==> src/rtl/regwb_pkg.sv <==
// Shared widths and the queued-write entry type for the register-bank write-back sequencer.
package regwb_pkg;

    localparam int REG_AW = 3;
    localparam int REG_DW = 16;
    localparam int NREGS  = 8;

    typedef struct packed {
        logic [REG_AW-1:0] addr;
        logic [REG_DW-1:0] data;
    } regwb_entry_t;

    // Pointer-based circular buffers need one extra count bit to tell full from empty.
    function automatic int count_width(input int depth);
        return $clog2(depth) + 1;
    endfunction

endpackage

==> src/rtl/regwb_fifo.sv <==
// Circular write-request FIFO: two ordered push ports, one pop port, and an age-ordered view
// of all entries (index 0 = head) so callers can scan pending destinations.
module regwb_fifo
    import regwb_pkg::*;
#(
    parameter  int DEPTH = 4,
    localparam int PW    = $clog2(DEPTH),
    localparam int CW    = count_width(DEPTH)
) (
    input  logic         clk,
    input  logic         rst_n,
    input  logic         push0_i,
    input  regwb_entry_t push0_entry_i,
    input  logic         push1_i,
    input  regwb_entry_t push1_entry_i,
    input  logic         pop_i,
    output logic [CW-1:0] count_o,
    output regwb_entry_t age_entry_o [DEPTH],
    output logic [DEPTH-1:0] age_valid_o
);

    regwb_entry_t  mem_q [DEPTH];
    logic [PW-1:0] wr_ptr_q, wr_ptr_d;
    logic [PW-1:0] rd_ptr_q, rd_ptr_d;
    logic [CW-1:0] count_q, count_d;
    logic [PW-1:0] wr_ptr_p1;
    logic [PW-1:0] push1_idx;

    assign wr_ptr_p1 = wr_ptr_q + PW'(1);
    // Port 1 lands behind port 0 when both push, keeping acceptance order.
    assign push1_idx = push0_i ? wr_ptr_p1 : wr_ptr_q;

    assign wr_ptr_d = wr_ptr_q + PW'(push0_i) + PW'(push1_i);
    assign rd_ptr_d = rd_ptr_q + PW'(pop_i);
    assign count_d  = count_q + CW'(push0_i) + CW'(push1_i) - CW'(pop_i);

    // NOTE: storage has no reset; validity comes solely from count_q, so stale data is never observed.
    always_ff @(posedge clk) begin
        if (push0_i) mem_q[wr_ptr_q]  <= push0_entry_i;
        if (push1_i) mem_q[push1_idx] <= push1_entry_i;
    end

    // NOTE: sequential state uses non-blocking assignments so every register samples pre-edge values.
    always_ff @(posedge clk or negedge rst_n) begin
        if (!rst_n) begin
            wr_ptr_q <= '0;
            rd_ptr_q <= '0;
            count_q  <= '0;
        end else begin
            wr_ptr_q <= wr_ptr_d;
            rd_ptr_q <= rd_ptr_d;
            count_q  <= count_d;
        end
    end

    always_comb begin
        for (int k = 0; k < DEPTH; k++) begin
            age_entry_o[k] = mem_q[rd_ptr_q + PW'(k)];
            age_valid_o[k] = (CW'(k) < count_q);
        end
    end

    assign count_o = count_q;

endmodule

==> src/rtl/regwb_seq.sv <==
// Write-back sequencer for the 8x16 register bank: merges ALU (A) and load (B) writes through a
// FIFO, drains one write per clock, and publishes a pending scoreboard. Define REGWB_BYPASS_EN
// to enable the bypass lookup on ra1/ra2; otherwise the fwd* outputs are tied to zero.
module regwb_seq
    import regwb_pkg::*;
#(
    parameter int DEPTH = 4,
    parameter int DW    = REG_DW
) (
    input  logic              clk,
    input  logic              rst_n,
    input  logic              a_valid,
    output logic              a_ready,
    input  logic [REG_AW-1:0] a_addr,
    input  logic [DW-1:0]     a_data,
    input  logic              b_valid,
    output logic              b_ready,
    input  logic [REG_AW-1:0] b_addr,
    input  logic [DW-1:0]     b_data,
    output logic [REG_AW-1:0] Wa,
    output logic [DW-1:0]     Wd,
    output logic              Wen,
    output logic [NREGS-1:0]  pending,
    input  logic [REG_AW-1:0] ra1,
    input  logic [REG_AW-1:0] ra2,
    output logic              fwd1_hit,
    output logic              fwd2_hit,
    output logic [DW-1:0]     fwd1_data,
    output logic [DW-1:0]     fwd2_data
);

    localparam int CW = count_width(DEPTH);

    logic [CW-1:0]     count;
    regwb_entry_t      fifo_entry [DEPTH];
    logic [DEPTH-1:0]  fifo_valid;
    regwb_entry_t      a_entry, b_entry;
    logic              a_nz, b_nz;
    logic              a_push, b_push;
    logic              pop;

    logic              rdy_en_q;
    logic              wen_q, wen_d;
    logic [REG_AW-1:0] wa_q, wa_d;
    logic [DW-1:0]     wd_q, wd_d;

    assign a_nz = (a_addr != '0);
    assign b_nz = (b_addr != '0);

    // Readies hold low through reset and the first cycle after release.
    assign a_ready = rdy_en_q && (count < CW'(DEPTH));
    assign b_ready = rdy_en_q && ((count + CW'(a_valid && a_nz)) < CW'(DEPTH));

    // R0 writes are handshaken but never enter the queue.
    assign a_push = a_valid && a_ready && a_nz;
    assign b_push = b_valid && b_ready && b_nz;
    assign pop    = (count != '0);

    assign a_entry = '{addr: a_addr, data: REG_DW'(a_data)};
    assign b_entry = '{addr: b_addr, data: REG_DW'(b_data)};

    regwb_fifo #(.DEPTH(DEPTH)) u_fifo (
        .clk          (clk),
        .rst_n        (rst_n),
        .push0_i      (a_push),
        .push0_entry_i(a_entry),
        .push1_i      (b_push),
        .push1_entry_i(b_entry),
        .pop_i        (pop),
        .count_o      (count),
        .age_entry_o  (fifo_entry),
        .age_valid_o  (fifo_valid)
    );

    always_comb begin
        wen_d = pop;
        wa_d  = wa_q;
        wd_d  = wd_q;
        if (pop) begin
            wa_d = fifo_entry[0].addr;
            wd_d = DW'(fifo_entry[0].data);
        end
    end

    always_ff @(posedge clk or negedge rst_n) begin
        if (!rst_n) begin
            rdy_en_q <= 1'b0;
            wen_q    <= 1'b0;
            wa_q     <= '0;
            wd_q     <= '0;
        end else begin
            rdy_en_q <= 1'b1;
            wen_q    <= wen_d;
            wa_q     <= wa_d;
            wd_q     <= wd_d;
        end
    end

    assign Wen = wen_q;
    assign Wa  = wa_q;
    assign Wd  = wd_q;

    // NOTE: every combinational output gets a default first so no latch is inferred.
    always_comb begin
        pending = '0;
        if (wen_q) pending[wa_q] = 1'b1;
        for (int k = 0; k < DEPTH; k++) begin
            if (fifo_valid[k]) pending[fifo_entry[k].addr] = 1'b1;
        end
        pending[0] = 1'b0;
    end

`ifdef REGWB_BYPASS_EN
    // Output stage is older than every queued entry; later FIFO matches override it.
    always_comb begin
        fwd1_hit  = 1'b0;
        fwd1_data = '0;
        fwd2_hit  = 1'b0;
        fwd2_data = '0;
        if (ra1 != '0) begin
            if (wen_q && (wa_q == ra1)) begin
                fwd1_hit  = 1'b1;
                fwd1_data = wd_q;
            end
            for (int k = 0; k < DEPTH; k++) begin
                if (fifo_valid[k] && (fifo_entry[k].addr == ra1)) begin
                    fwd1_hit  = 1'b1;
                    fwd1_data = DW'(fifo_entry[k].data);
                end
            end
        end
        if (ra2 != '0) begin
            if (wen_q && (wa_q == ra2)) begin
                fwd2_hit  = 1'b1;
                fwd2_data = wd_q;
            end
            for (int k = 0; k < DEPTH; k++) begin
                if (fifo_valid[k] && (fifo_entry[k].addr == ra2)) begin
                    fwd2_hit  = 1'b1;
                    fwd2_data = DW'(fifo_entry[k].data);
                end
            end
        end
    end
`else
    logic unused_ra;
    assign unused_ra = ^{ra1, ra2};
    assign fwd1_hit  = 1'b0;
    assign fwd2_hit  = 1'b0;
    assign fwd1_data = '0;
    assign fwd2_data = '0;
`endif

endmodule

==> config.mk <==
export PLATFORM = asap7
export DESIGN_NAME = regwb_seq
export DESIGN_NICKNAME = d
export VERILOG_FILES = /design/src/rtl/regwb_pkg.sv /design/src/rtl/regwb_fifo.sv /design/src/rtl/regwb_seq.sv
export SDC_FILE = /design/constraint.sdc
export NUM_CORES = 1
export LEC_CHECK = 0
export BUFFER_PORTS_ARGS = -buffer_cell BUFx4_ASAP7_75t_R
export CORE_MARGIN = 0.75
export CORE_UTILIZATION = 57
export CORNER = TC
export CTS_CLUSTER_SIZE = 40
export DETAILED_ROUTE_END_ITERATION = 16
export GPL_TIMING_DRIVEN = 0
export PLACE_DENSITY = 0.89
export SETUP_SLACK_MARGIN = 5.0
export SLEW_MARGIN = 15
export SYNTH_ARGS = -nofsm -noshare
export SYNTH_HDL_FRONTEND = slang
export SYNTH_SLANG_ARGS = --single-unit
export TNS_END_PERCENT = 10
==> constraint.sdc <==
# times in ps, capacitances in fF
create_clock -name clk -period 600 [get_ports clk]
set_clock_uncertainty 20 [all_clocks]
set_input_delay 90 -clock clk [delete_from_list [all_inputs] [get_ports clk]]
set_output_delay 90 -clock clk [all_outputs]
set_load 0.5 [all_outputs]
==> metrics, run 1 <==
post-CTS setup buffer count=0; ranking of synthesized cells by area=DFFHQNx1, OA21x2, DFFASRHQNx1; final setup margin=just under 80 ps; clock latency on the worst-skew pair=68 ps; Syn Inst Count=~740; buffers added on ports=70; register bit total from synthesis=104; Max Root-Sink Buffers=2; routed vias/inst=between 7 and 8; Cells after DPL=a little under 1k; first-pass GRT wire length=3440 um; r2r setup slk=103 ps; largest net degree at the start of global routing=29; final net count=934; CTS tree=built; TritonCTS buffer count=9; HPWL Detailed=roughly 1700 um; Die X=roughly 15 um; M3 routed WL=roughly 1100 um; top cell type's share of synthesized area=around 23%; vias=7706; final instance area=113 um^2; CP arrival=411 ps; GRT Overall Usage=around an eighth; Resized cells post-CTS=0; Detail Route Antenna Nets=0; maxcap violations=0; Cell Rows=48; die footprint=roughly 210 um^2; Mapped Area=just under 100 um^2; warning count from the yosys run=1; FF-to-FF Start=u_fifo.count_o[1]; final setup fails=0; worst endpoint required time=490 ps; Yosys top cell by area=DFFHQNx1; final wirelength=between 2000 and 2500 um; Non-Filler Instances=985; post-layout min period=521 ps; Setup WS pre-CTS=81.3 ps; Pleak=89.7 nW; Die Y=approximately 15 um; Worst-path clk slew=roughly 31 ps; Post-route DRC=0; starting density of the core=just under 60%; M4 WL=338 um; I/O Pins=112; part of the Yosys area used for sequential elements=between 30% and 40%; Inserted Diodes=0; vias in the first global route=around 7k; routability cong.=just over 0.6; Cell variety after synth=41; crit path launch=u_fifo.count_o[1]; root buffer cell=BUFx4; status=completed; maximum VDD drop=roughly 3.5 mV; Final Hold Vio Count=0; routed len/inst=roughly 2.3 um; Slew @ Worst Pin=86.6 ps; Crit Path Max Fanout=10; period utilization=between 80 and 90%; share of layout cells above drive strength 1=a little over two fifths; Setup TNS=0 ps; DR pass1 iterations=4; drt initial violations=approximately 130; Avg Synthesized Cell Area=approximately 0.13 um^2; hold_buf cts=0; Tot Pwr=1.60 mW; Core ar.=around 170 um^2; dominant synthesized flop cell=DFFHQNx1; Sink Count=between 100 and 150; Worst slew margin=approximately 73%; htree depth=3; P&R area growth vs syn=15.3%; RSZ-0062 raised after global routing=false; CP Capture Type=output port; CP Class=register to output port; FFs w/ async S/R, synth=26.9%; Hold Path Class=primary input to async pin; Slew Limit Fails=0; routed length on M2=766 um; Placed Area=111 um^2; power per cell area=around 14000 nW/um^2; gr ovfl total=0; Max Clk Rate=~1.9 GHz; Startpoint Class=register
per-stage QoR:
step / hold slack [ps] / utilization (%)
2_1_floorplan: 48.8 / -
3_3_place_gp: 52.2 / 65.5
3_5_place_dp: 52.4 / 65.5
4_1_cts: 7.39 / 66.9
5_1_grt: 4.06 / 66.9
6_report: 5.94 / 66.9
synth_stat cells (3+ instances only):
cell / n
AO21x1: 31
BUFx6f: 9
OR3x1: 41
DFFHQNx1: 76
XNOR2x1: 3
AO33x2: 10
NOR2x1: 6
DFFASRHQNx1: 28
AOI21x1: 29
OR4x1: 40
INVx1: 60
OA21x2: 108
AND3x1: 30
BUFx3: 11
XNOR2x2: 5
NAND2x1: 56
AND2x2: 4
OR2x2: 3
OA211x2: 18
OA31x2: 38
NOR3x1: 3
BUFx2: 75
OAI22x1: 30
AND4x1: 4
final cells by class:
class                      count  area, um^2
fill                         878        56.1
multi-input combinational    475        54.2
sequential                   104        32.8
buffer                        98        8.37
timing repair buffer          70        7.14
tap                           96        2.80
tie                           64        2.80
inverter                      62        2.76
clock buffer                  13        1.81
clock inverter                 3       0.539
worst max-delay path, stage by stage, from the launching register on:
cell	delay (ps)
DFFASRHQNx1	72
BUFx2	38
AND3x1	29
BUFx2	32
INVx1	41
OA21x2	36
AO33x2	39
OR3x1	29
BUFx4	26
routing by layer:
layer  GRT usage, %  up-vias  share of wire [%]
M7                0        -                  0
M6                0        0                  0
M5             2.89        2                2.9
M4             3.51       89                 15
M3             26.0      706                 48
M2             29.9     4063                 34
M1                -     2846                  -
registers in the layout, summed over array words and instances, names as in the netlist:
signal	count
u_fifo.count_o	3
Wa	3
u_fifo.mem_q	76
u_fifo.rd_ptr_q	2
rdy_en_q	1
Wen	1
Wd	16
u_fifo.wr_ptr_q	2
kinds of logic (layout without fill, tap and decap cells):
kind of cell    count (synthesis)  count (layout)  synth area share [%]
other cells                     2              64                0.0891
simple gates                  193             193                  18.3
flops                         104             104                  33.4
buf+inv                       160             246                  11.3
compound gates                269             269                  34.7
xor+xnor                       10              10                  1.68
fa+ha+maj                       3               3                 0.549
cells in the final DEF (no fill, tap or decap), types with 35 or more instances in the layout:
cell | netlist | final
TIELOx1 | 1 | 35
NAND2x1 | 56 | 56
DFFHQNx1 | 76 | 76
BUFx2 | 75 | 76
OR4x1 | 40 | 40
OR3x1 | 41 | 41
BUFx4 | 1 | 80
OA31x2 | 38 | 38
OA21x2 | 108 | 108
INVx1 | 60 | 60
path summary, 6_finish.rpt:
path                       cells past startpoint                 end
setup reg to reg                              11  u_fifo.mem_q[3][6]
setup / recovery                               8          pending[5]
hold / removal                                 1               Wd[9]
hold reg to reg                                2              Wd[11]
min in group clk                               3  u_fifo.mem_q[3][7]
max in group asynchronous                      1  u_fifo.wr_ptr_q[0]
power by group:
group | internal [mW] | switching [mW]
clock | 0.0614 | 0.0728
sequential | 0.390 | 0.0862
combinational | 0.525 | 0.463
total | 0.977 | 0.622
Power figures use the tool's default switching activity.
==> run 2: changes to the inputs <==
- CTS_BUF_LIST: not set -> BUFx8_ASAP7_75t_R
==> run 2 against run 1 <==
Compared with the run above: clock-buffer cell count decreased by 3; core utilization increased by 0.077 points; critical path depth unchanged; combinational power about the same; sequential cell count unchanged; setup slack improved by 14 ps; cell count unchanged; worst hold slack improved by 14 ps; die area unchanged; via count increased by 0.31%.
==> metrics, run 2 (synthesized netlist as in run 1, its figures left out) <==
Cell Rows=48; Core ar.=169 um^2; GR Util M2=between 30 and 40%; DR pass1 iterations=4; CP Capture Type=output port; Post-route DRC=0; post-layout min period=between 500 and 600 ps; max FFs per register=between 70 and 80; buffers added on ports=70; share of layout cells above drive strength 1=between 40% and 50%; maximum VDD drop=3.83 mV; first-pass GRT wire length=around 3400 um; vias=about 7.7k; Cell Int Power=roughly 980 uW; Max Root-Sink Buffers=2; final wirelength=between 2000 and 2500 um; die footprint=between 200 and 250 um^2; final hold slack=20.2 ps; root buffer cell=BUFx8; Clock Power Share=8.5%; final setup fails=0; M4 usage=about 3.2%; Crit Path Max Fanout=10; Hold Path Class=primary input to async pin; Sink Count=approximately 100; Inserted Diodes=0; htree depth=3; Worst slew margin=between 70% and 80%; HPWL Detailed=about 1700 um; starting density of the core=between 50% and 60%; final net count=between 900 and 1k; Slew Limit Fails=0; maxcap violations=0; Worst-path clk slew=approximately 21 ps; routed vias/inst=7.85; Resized cells post-CTS=0; GRT Overall Usage=roughly 13%; Die X=~15 um; routed len/inst=about 2.3 um; post-layout util=approximately 67%; status=completed; Flop pwr share=just under 30%; Setup TNS=0 ps; commonest non-fill, non-tap cell in the layout=OA21x2; final instance area=roughly 110 um^2; Detail Route Antenna Nets=0; Setup WS pre-CTS=approximately 81 ps; CP arrival=398 ps; TritonCTS buffer count=9; I/O Pins=~110; final setup margin=slightly above 90 ps; drt initial violations=129; worst endpoint required time=between 400 and 500 ps; gr ovfl total=0; Slew @ Worst Pin=about 87 ps; routability cong.=roughly 0.6; period utilization=84.6%; net switching power=approximately 630 uW; Sw Share=roughly two fifths; combinational power share=approximately three fifths; Final Hold Vio Count=0; CP Class=register to output port; Max Clk Rate=approximately 2.0 GHz; RSZ-0062 raised after global routing=false; P&R area growth vs syn=15.4%; power per cell area=between 10000 and 15000 nW/um^2; hold_buf cts=0; CTS tree=built; r2r setup slk=roughly 110 ps; Startpoint Class=register; vias in the first global route=between 6k and 7k; post-CTS setup buffer count=0; clock latency on the worst-skew pair=between 50 and 60 ps; M3 Track Usage GR=a little over a quarter; Die Y=~15 um; Top reg by flops=u_fifo.mem_q; Pleak=between 80 and 90 nW; most frequent cells in the layout=OA21x2, DFFHQNx1, BUFx2; busiest grt layer=M2; largest net degree at the start of global routing=29; Placed Area=~110 um^2
==> run 2: cell types whose count changed in the layout (fill, tap and decap cells not counted) <==
cell | before | now
BUFx10 | 1 | 0
BUFx2 | 76 | 75
BUFx24 | 1 | 0
BUFx4 | 80 | 71
BUFx8 | 1 | 10
INVx1 | 60 | 61
INVx2 | 1 | 2
INVx4 | 0 | 1
==> run 2: path summary, 6_finish.rpt <==
check	endpoint	start	cells past startpoint
max in group asynchronous	u_fifo.wr_ptr_q[1]	rst_n	1
min in group clk	Wd[13]	Wd[13]	2
setup reg to reg	u_fifo.mem_q[3][4]	u_fifo.count_o[1]	11
hold reg to reg	Wd[13]	Wd[13]	2
hold / removal	Wd[7]	rst_n	1
setup / recovery	pending[5]	u_fifo.count_o[1]	8
==> run 2: stage by stage <==
stage | instances | power [mW]
2_1_floorplan | 803 | 1.27
3_5_place_dp | 969 | 1.46
3_3_place_gp | 969 | 1.45
6_report | 985 | 1.60
5_1_grt | 985 | 1.65
4_1_cts | 985 | 1.59
==> run 2: final cells by class <==
type | count | area (um^2)
plain buffers | 98 | 8.37
clock buffers | 10 | 1.75
clock inverters | 6 | 0.729
fillers | 873 | 56.0
inverters | 62 | 2.76
multi-input cells | 475 | 54.2
flip-flops and latches | 104 | 32.8
well taps | 96 | 2.80
tie cells | 64 | 2.80
repair buffers | 70 | 7.14
==> run 2: routing by layer <==
metal | share of wire [%] | wire (um)
M7 | 0 | 0
M6 | 0 | 0
M5 | 3.1 | 70
M4 | 14 | 321
M3 | 48 | 1100
M2 | 34 | 781
==> run 2: power groups by stage <==
stage	Combinational, mW	Sequential, mW	Clock [mW]
2_1_floorplan	0.797	0.474	0
3_3_place_gp	0.969	0.483	0
3_5_place_dp	0.979	0.485	0
4_1_cts	0.982	0.476	0.136
5_1_grt	1.03	0.483	0.142
6_report	0.991	0.477	0.137
==> run 2: critical path: stages (launching register included) <==
cell and delay [ps]:
DFFASRHQNx1 69, BUFx2 38, AND3x1 29, BUFx2 32
INVx1 41, OA21x2 36, AO33x2 39, OR3x1 29
BUFx4 26
==> run 3: changes to the inputs <==
- clock period: 600 -> 500 ps (I/O delays scaled with it)
==> run 3 against run 2 <==
Compared with the run above: non-clock buffer count unchanged; power increased by 20%; clock power increased by 20%; global-route usage unchanged; first-iteration DRC count increased by 21%; routed wire length increased by 0.18%; core utilization increased by 0.086 points; clock-buffer cell count unchanged; critical endpoint is now u_fifo.mem_q[3][3]; highest routed layer unchanged.
==> metrics, run 3 (synthesized netlist as in run 1, its figures left out) <==
Cell Rows=48; period utilization=between 90% and 100%; Die Y=14.6 um; M3 routed WL=1100 um; clock latency on the worst-skew pair=about 57 ps; gr ovfl total=0; post-layout min period=about 480 ps; I/O Pins=about 110; Post-route DRC=0; vias in the first global route=6936; routability cong.=about 0.62; maximum VDD drop=between 4 and 5 mV; CP Class=register to register; final instance area=~110 um^2; power per cell area=17000 nW/um^2; Detail Route Antenna Nets=0; post-layout util=around two thirds; final net count=slightly above 900; Filler cells=between 800 and 900; status=completed; register area=around 33 um^2; maxcap violations=0; Max Clk Rate=around 2.1 GHz; Top reg by flops=u_fifo.mem_q; CP Capture Type=register; M4 WL=317 um; drt initial violations=156; CTS tree=built; final wirelength=between 2000 and 2500 um; largest net degree at the start of global routing=29; DR pass1 iterations=4; htree depth=3; Sink Count=~100; first-pass GRT wire length=roughly 3400 um; vias=roughly 7.7k; buffers added on ports=70; post-CTS setup buffer count=0; Hold Path Class=primary input to async pin; routed length on M2=786 um; Cells after DPL=969; TritonCTS buffer count=9; HPWL Detailed=1720 um; final setup fails=0; Core ar.=169 um^2; Max Root-Sink Buffers=2; Pleak=90.1 nW; Worst slew margin=72.7%; max FFs per register=76; routed vias/inst=about 8; Inserted Diodes=0; Slew Limit Fails=0; Non-Filler Instances=between 900 and 1k; starting density of the core=just under 60%; Slew @ Worst Pin=roughly 87 ps; Die X=between 10 and 15 um; commonest non-fill, non-tap cell in the layout=OA21x2; share of layout cells above drive strength 1=a little over two fifths; root buffer cell=BUFx8; die footprint=214 um^2; P&R area growth vs syn=15.6%; RSZ-0062 raised after global routing=false; CP arrival=roughly 510 ps; worst endpoint required time=524 ps; Resized cells post-CTS=0; Startpoint Class=register; footprint of the multi-input gates=between 50 and 60 um^2; routed len/inst=about 2.3 um; Worst-path clk slew=roughly 21 ps; most frequent cells in the layout=OA21x2, DFFHQNx1, BUFx2; hold_buf cts=0; Crit Path Max Fanout=10; Final Hold Vio Count=0; GRT Overall Usage=12.9%; Placed Area=roughly 110 um^2
==> run 3: critical path, stage by stage, from the launching register on <==
cell and delay, ps:
DFFASRHQNx1 71, BUFx2 39, NOR2x1 16, AO31x2 25
AO21x2 32, INVx3 16, BUFx6f 26, FAx1 40
OR2x2 33, BUFx2 41, BUFx2 55, OA31x2 43
==> run 3: layout make-up <==
| class | instances | area share, % |
|---|---|---|
| buffer | 98 | 7.44 |
| clock buffer | 10 | 1.54 |
| clock inverter | 6 | 0.642 |
| inverter | 62 | 2.44 |
| multi-input combinational | 475 | 47.8 |
| sequential | 104 | 28.9 |
| tap | 96 | 2.47 |
| tie | 64 | 2.47 |
| timing repair buffer | 70 | 6.29 |
==> run 3: path summary, 6_finish.rpt <==
kind                                      end  cells past startpoint         startpoint  slack, ps
max in group asynchronous  u_fifo.wr_ptr_q[1]                      1              rst_n        425
hold / removal                          Wd[8]                      1              rst_n          5
setup / recovery           u_fifo.mem_q[3][3]                     11  u_fifo.count_o[1]         19
setup reg to reg           u_fifo.mem_q[3][3]                     11  u_fifo.count_o[1]         19
hold reg to reg                        Wd[11]                      2             Wd[11]         52
min in group clk           u_fifo.mem_q[3][7]                      3          a_data[7]         48
==> run 3: power breakdown <==
group          switching [mW]  leakage, nW  internal [mW]
Combinational           0.560         64.7          0.632
Clock                  0.0899         2.99         0.0742
Sequential              0.103         22.4          0.470
Total                   0.753         90.1           1.18
==> run 3: metal layers <==
| metal | global-route usage, % | vias to the layer above | share of wire, % |
|---|---|---|---|
| M1 | - | 2846 | - |
| M2 | 30.1 | 4078 | 35 |
| M3 | 26.2 | 694 | 48 |
| M4 | 3.23 | 98 | 14 |
| M5 | 3.28 | 0 | 3.1 |
| M6 | 0 | 0 | 0 |
| M7 | 0 | - | 0 |
==> run 3: through the flow <==
stage | power [mW] | TNS, ps | worst slack (ps) | hold WS (ps)
final | 1.93 | 0 | 18.7 | 5.12
after global routing | 1.98 | 0 | 7.24 | 5.32
after CTS | 1.91 | 0 | 8.09 | 7.07
after detailed placement | 1.76 | -21.5 | -3.70 | 52.4
after global placement | 1.74 | -5.29 | -1.89 | 52.2
after floorplan | 1.52 | 0 | 54.9 | 33.8
